--- src/rtl/if_stage.sv ---
// if_stage: instruction fetch over a req/ack memory handshake plus the IF/ID register.
// Redirects from ID flush the wrong-path fetch; a one-entry skid buffer absorbs an accept during stall.
module if_stage #(
    parameter int ADDR_W = 32,
    parameter logic [ADDR_W-1:0] RESET_PC = 32'h0000_3000
) (
    input  logic              clk,
    input  logic              rst_n,
    output logic              imem_req,
    output logic [ADDR_W-1:0] imem_addr,
    input  logic              imem_ack,
    input  logic [31:0]       imem_rdata,
    input  logic              stall,
    input  logic              jump,
    input  logic              jump_reg,
    input  logic              branch_taken,
    input  logic [25:0]       jump_index,
    input  logic [15:0]       branch_off,
    input  logic [31:0]       reg_target,
    output logic              id_valid,
    output logic [31:0]       id_instr,
    output logic [ADDR_W-1:0] id_pc,
    output logic [ADDR_W-1:0] id_pc_plus4,
    output logic [5:0]        funcode,
    output logic [4:0]        rt,
    output logic [5:0]        specialcode,
    output logic              misalign
);
    typedef enum logic [1:0] {IDLE, REQ, DROP, FULL} state_t;
    state_t            state;
    logic [ADDR_W-1:0] pc;
    logic [ADDR_W-1:0] skid_pc;
    logic [31:0]       skid_instr;
    logic              acc;
    logic              redir;
    logic              load_skid;
    logic              load_mem;
    logic [ADDR_W-1:0] target;
    logic [ADDR_W-1:0] src_pc;
    assign acc = imem_req && imem_ack;
    assign redir = id_valid && !stall && (jump_reg || jump || branch_taken);
    assign load_skid = state == FULL && !stall && !redir;
    assign load_mem = state == REQ && acc && !stall && !redir;
    assign src_pc = load_skid ? skid_pc : imem_addr;
    assign funcode = id_instr[31:26];
    assign rt = id_instr[20:16];
    assign specialcode = id_instr[5:0];
    always_comb begin
        target = jump_reg ? {reg_target[31:2], 2'b00}
               : jump     ? {id_pc_plus4[31:28], jump_index, 2'b00}
               :            id_pc_plus4 + {{14{branch_off[15]}}, branch_off, 2'b00};
    end
    always_ff @(posedge clk or negedge rst_n) begin
        if (!rst_n) begin
            state       <= IDLE;
            pc          <= RESET_PC;
            imem_req    <= 1'b0;
            imem_addr   <= RESET_PC;
            skid_pc     <= '0;
            skid_instr  <= '0;
            id_valid    <= 1'b0;
            id_instr    <= '0;
            id_pc       <= '0;
            id_pc_plus4 <= '0;
            misalign    <= 1'b0;
        end else begin
            misalign <= redir && jump_reg && (reg_target[1:0] != 2'b00);
            if (!stall) id_valid <= load_skid || load_mem;
            if (load_skid || load_mem) begin
                id_instr    <= load_skid ? skid_instr : imem_rdata;
                id_pc       <= src_pc;
                id_pc_plus4 <= src_pc + 32'd4;
            end
            case (state)
                IDLE: begin
                    state     <= REQ;
                    imem_req  <= 1'b1;
                    imem_addr <= pc;
                end
                REQ: begin
                    if (redir) begin
                        pc <= target;
                        if (acc) imem_addr <= target;
                        else state <= DROP;
                    end else if (acc) begin
                        pc <= pc + 32'd4;
                        if (stall) begin
                            state      <= FULL;
                            imem_req   <= 1'b0;
                            skid_instr <= imem_rdata;
                            skid_pc    <= imem_addr;
                        end else imem_addr <= pc + 32'd4;
                    end
                end
                // wrong-path request must complete before the target can be issued
                DROP: begin
                    if (acc) begin
                        state     <= REQ;
                        imem_addr <= pc;
                    end
                end
                FULL: begin
                    if (!stall) begin
                        state     <= REQ;
                        imem_req  <= 1'b1;
                        imem_addr <= redir ? target : pc;
                        if (redir) pc <= target;
                    end
                end
            endcase
        end
    end
endmodule

--- config.mk ---
export PLATFORM = ihp-sg13g2
export DESIGN_NAME = if_stage
export DESIGN_NICKNAME = d
export VERILOG_FILES = /design/src/rtl/if_stage.sv
export SDC_FILE = /design/constraint.sdc
export NUM_CORES = 1
export LEC_CHECK = 0
export BUFFER_PORTS_ARGS = -buffer_cell sg13g2_buf_2
export CORE_MARGIN = 20
export CORE_UTILIZATION = 50
export DETAILED_ROUTE_END_ITERATION = 10
export MAX_ROUTING_LAYER = Metal4
export PLACE_DENSITY_LB_ADDON = 0.05
export SLEW_MARGIN = 0
export SYNTH_ARGS = -nofsm -noshare
export SYNTH_HDL_FRONTEND = slang
export SYNTH_SLANG_ARGS = --single-unit
--- constraint.sdc ---
create_clock -name clk -period 2 [get_ports clk]
set_input_delay 0.4 -clock clk [delete_from_list [all_inputs] [get_ports clk]]
set_output_delay 0.4 -clock clk [all_outputs]
set_load 0.05 [all_outputs]
* Word level (Yosys, flattened, before mapping)
Index checks and enable logic that the tools add are counted.
** Operators by class
- Add/sub/neg operators :: 3
- Equality and inequality tests :: 12
- Muxes and demuxes :: 27
- Bitwise logic cells :: 1
- Reduce and logical (&&, ||, !) cells :: 24
** Operators by type and width (number)
- 2-to-1 mux 32 bit :: 13
- one-hot mux 32 bit (4 select lines) :: 1
- adder 32 x 3 -> 32 bit (second input constant) :: 2
- one-hot mux 32 bit (2 select lines) :: 1
- adder 32 bit :: 1
- 2-to-1 mux 2 bit :: 6
- inequality test 3 bit (second input constant) :: 4
- logical AND 1 bit :: 10
- inequality test 2 bit (second input constant) :: 5
- AND reduction 5 bit :: 2
- one-hot mux 2 bit (4 select lines) :: 1
- AND reduction 4 bit :: 2
- == test 2 bit (second input constant) :: 2
- 2-to-1 mux 1 bit :: 4
- nonzero test 2 bit :: 2
- logical OR 1 bit :: 3
- one-hot mux 1 bit (3 select lines) :: 1
- AND reduction 3 bit :: 1
- nonzero test 3 bit :: 1
- == test 2 x 1 -> 1 bit (second input constant) :: 1
- logical NOT 1 bit :: 2
- logical NOT 2 bit :: 1
- NOT 1 bit :: 1
** Word-level totals
- Flip-flop bits (word level) :: 229
- Word-level logic and storage cells :: 78

* Depth between registers and ports, before layout
- Word-level depth :: 7
- Depth in mapped cells :: 15
- Gate-level depth less buffers :: 10

* Worst setup path after synthesis
No wires, ideal clock.
- Kind :: in2reg
- Start point :: in jump
- End point :: reg id_pc_plus4[31]
- Library setup time :: 0.126 ns
- Arrival time :: 1.881 ns
- Data required time :: 1.874 ns
- Slack :: -0.008 ns
- Stages :: 13
- Cells stage by stage :: buf_4 -> or3_1 -> a21oi_2 -> buf_8 -> mux2_1 -> a221oi_1 -> buf_2 -> nand4_1 -> a21oi_2 -> nand4_1 -> nor2b_2 -> xnor2_1 -> o21ai_1
** On the way
- Longest elaborated chain between the ends :: 7
** RTL lines
- from (decl) :: RTL line 14 : input logic jump,
- logical OR 1 bit (*) (2 in a row) :: RTL line 41 : assign redir = id_valid && !stall && (jump_reg || jump || branch_taken);
- logical AND 1 bit (*) :: RTL line 41
- logical NOT 1 bit (*) :: RTL line 42, 43
- logical AND 1 bit :: RTL line 42 : assign load_skid = state == FULL && !stall && !redir;
- 2-to-1 mux 32 bit :: RTL line 44 : assign src_pc = load_skid ? skid_pc : imem_addr;
- adder 32 x 3 -> 32 bit :: RTL line 72 : id_pc_plus4 <= src_pc + 32'd4;
- to (signal assigned) :: RTL line 72
- to (decl) :: RTL line 23 : output logic [ADDR_W-1:0] id_pc_plus4,
Every way passes the cells marked *; elsewhere a longest branch is shown, timed or not.
A chain may end at the register's enable or synchronous reset.

* Final worst setup path
- Start point :: reg id_pc_plus4[3]
- End point :: reg pc[19]
** On the way
- Longest elaborated chain between the ends :: 6
** RTL lines
- adder 32 bit (*) :: RTL line 51 : : id_pc_plus4 + {{14{branch_off[15]}}, branch_off, 2'b00};
- 2-to-1 mux 32 bit (*) :: RTL line 50 : : jump ? {id_pc_plus4[31:28], jump_index, 2'b00}
- 2-to-1 mux 32 bit (*) :: RTL line 49 : target = jump_reg ? {reg_target[31:2], 2'b00}
- 2-to-1 mux 32 bit :: RTL line 107 : if (redir) pc <= target;
- 2-to-1 mux 32 bit
- one-hot mux 32 bit (2 select lines) (*) :: RTL line 74 : case (state)
- to (signal assigned) :: RTL line 82 : pc <= target;
- to (signal assigned) :: RTL line 86 : pc <= pc + 32'd4;
- to (signal assigned) :: RTL line 107
- to (decl) :: RTL line 31 : logic [ADDR_W-1:0] pc;
Every way passes the cells marked *; elsewhere a longest branch is shown, timed or not. The select of a mux whose other input is x is not followed.

==> qor.yml <==
run_status:
  status: "finished with violations"
  violations: "setup timing"
global_route:
  grt_pass1_wl_um: 104000
  grt_max_degree: 9
  antenna_found_initial: 0
  overflow: 0
  grt_pass1_vias: 14300
  grt_use_total_pct: 16.8
timing:
  tightestPinTransition_ns: 0.304
  finalSetupViolations: 2
  hold_viol: 0
  rsz0062_at_grt: "yes"
  slew_viol_final: 0
  period_share_pct: 100
  max_freq_mhz: 499
  fin_ws_ns: -0.00216
  finClkSkew_ns: 0.0138
  worst_hold_slack_ns: 0.283
  maxSlewHeadroom_pct: 87.9
  fin_crit_ns: 2.00
  drv_fanout: 0
worst_setup_path:
  crit_path_end_kind: "flop"
  r2r_end: "pc[19]"
  critical_path_class: "flop to flop"
  path_max_fanout: 6
  critPathArrivalTime_ns: 2.19
  crit_path_start: "id_pc_plus4[3]"
  cp_data_required_time_ns: 2.18
  rrSetupSlack_ns: -0.002
  critPathLaunchType: "flop"
  r2r_start: "id_pc_plus4[3]"
  ff2ff_path_depth: 13
synthesis:
  yosysSeqAreaShare_pct: 41.1
  avgSynthCellArea_um2: 15.3
  netlist.top_cell.by_area: "dfrbpq_1"
  yosysWarnings: 1
  ys.flop_type: "dfrbpq_1"
  synth_seq_cells: 227
  synth_top_area_share_pct: 41.1
  synth_area_leaders: "dfrbpq_1 41%, mux2_1 12%, o21ai_1 7.2%, nand2_1 5.0%, buf_1 4.5%"
  synthCells: 1769
  synthDistinctLibCells: 36
  synthesis.area_mm2: 0.0271
  syn_nets: 1882
floorplan:
  tapCellCount: 0
  num_rows: 60
  die_area_mm2: 0.0743
  design.core.area_mm2: 0.0527
  die_w_um: 273
  die_h_um: 273
  initial_core_util_pct: 51.4
  io_pins: 261
placement:
  io_buffers: 260
  place_congestion: 0.666
  dp_cells: 2189
  place.detailed.hpwl_um: 58500
worst_hold_path:
  whs_endpoint: "skid_pc[9]"
  min-delay-path-class: "flop to flop"
  hold_path_depth: 2
  hold_start: "skid_pc[9]"
power_and_ir_drop:
  swShare_pct: 36.7
  powerDensity_mw_per_mm2: 762
  seqPwrFrac_pct: 41.2
  p_int_w: 0.0157
  p_leak_nw: 1460
  ir_drop_uv: 14500
  p_comb_share_pct: 42.2
  p_clk_share_pct: 16.6
  switching_power_w: 0.00913
  power_w: 0.0248
final_layout:
  stdcell_count: 2255
  antenna_cells: 0
  fillers: 2814
  layout-drive-gt1-share_pct: 18.5
  multi_input_area_mm2: 0.0136
  finalNetCount: 2366
  regArea_mm2: 0.0111
  syn_to_final_growth_pct: 20.5
clocking:
  clk_pin_slew_ns: 0.03
  tritoncts: "done"
  cts-root-buf: "buf_8"
  numCtsBuffers: 38
  clock_sinks: 227
  cts.path.max_buffers: 3
  clk_latency_ns: 0.30
  cts_max_level: 3
route:
  vias: 14200
  vias_per_cell: 6.32
  wire_per_inst_um: 31.4
  drt_iter0_drc: 858
  finalWirelength_um: 70900
  drtPass1Iterations: 5
  route.detailed.drc: 0
  ant_nets: 0
flow_run:
  drv_cap: 0
cell usage in the layout (no fill, tap or decap), drive strengths merged:
cell	n
nand3b	8
o21ai	216
nor2	103
a22oi	35
nand3	56
a21o	23
xor2	32
inv	55
or4	7
nand2b	30
xnor2	44
and4	7
nor4	13
nand2	189
and3	11
or3	7
a221oi	24
mux2	182
a21oi	113
or2	24
nand4	22
and2	35
dfrbpq	227
nor3	46
buf	727
nor2b	19
cells by family (layout without fill, tap and decap cells):
group,count (synthesis),in the layout,share of synthesized area [%]
DFF,227,227,41.1
buffers and inverters,296,782,9.27
xor gates and xnor gates,76,76,4.08
muxes,182,182,12.2
and+or+nand+nor,577,577,18.5
AOI/OAI and AO/OA,411,411,14.8
worst max path at each step:
stage                           end  slack (ns)  cells past startpoint
floorplan           id_pc_plus4[31]       0.005                     13
global placement      imem_addr[31]       -0.25                     12
detailed placement    imem_addr[31]       -0.29                     12
CTS                   imem_addr[31]       0.001                     11
global route                 pc[29]       -0.13                     13
finish                       pc[19]      -0.002                     13
layer usage:
metal   wire length (um)  vias up  global-route usage [%]
Metal4              2910        0                   0.239
Metal5                 0        -                       -
Metal1                 -     7181                       -
Metal3             33300      410                    20.5
Metal2             34600     6657                    28.9
per-stage QoR:
step	setup TNS, ns	instance area (um^2)	setup WS, ns	util, %
6_report	-0.00220	32600	-0.00216	61.9
5_1_grt	-1.38	32600	-0.127	61.9
4_1_cts	0	32300	0.00133	61.2
3_5_place_dp	-11.31	30500	-0.291	57.9
3_3_place_gp	-9.08	30500	-0.253	57.9
2_1_floorplan	0	27100	0.00522	-
area by class of cell:
cell class | instances | area share [%]
timing repair buffer | 685 | 18.1
clock buffer | 42 | 5.24
multi-input combinational | 1246 | 41.6
sequential | 227 | 34.1
inverter | 55 | 0.918
repair_timing:
action | CTS | global route
pin swaps | 6 | 40
endpoints found under the setup margin | 14 | 50
resized for setup | 6 | 31
setup buffers | 3 | 22
hold buffers | 0 | 0
power groups by stage:
stage	Sequential [W]	Combinational, W	Clock [W]
final	0.0102	0.0105	0.00413
after global routing	0.0104	0.0113	0.00433
after CTS	0.0102	0.0103	0.00416
after detailed placement	0.0103	0.0102	0
after global placement	0.0102	0.0101	0
after floorplan	0.0114	0.00571	0
state kept, by name (all words and copies together), names as in the netlist:
register,cells
imem_req,1
imem_addr,32
id_pc,32
id_pc_plus4,30
misalign,1
id_valid,1
skid_pc,32
skid_instr,32
state,2
id_instr,32
pc,32
critical path, stage by stage, from the launching register on:
cell      delay (ns)
dfrbpq_2        0.21
a22oi_1         0.09
or4_1           0.19
a221oi_1        0.20
a221oi_1        0.13
buf_2           0.13
o21ai_1         0.11
buf_2           0.13
a21oi_1         0.08
nor4_2          0.21
nor4_2          0.09
or3_1           0.18
buf_1           0.09
nand2_1         0.04
synthesized netlist by cell type, types with 22 or more instances:
| cell type | number |
|---|---|
| inv_1 | 55 |
| a21oi_1 | 111 |
| buf_1 | 166 |
| a22oi_1 | 35 |
| or2_1 | 24 |
| nand2_1 | 187 |
| o21ai_1 | 216 |
| xnor2_1 | 44 |
| nor2_1 | 101 |
| a221oi_1 | 24 |
| nand3_1 | 56 |
| dfrbpq_1 | 227 |
| mux2_1 | 182 |
| a21o_1 | 23 |
| nor3_1 | 43 |
| nand2b_1 | 30 |
| nand4_1 | 22 |
| buf_2 | 43 |
| and2_1 | 35 |
| xor2_1 | 32 |
No activity file was read; power rests on OpenSTA's default activity.
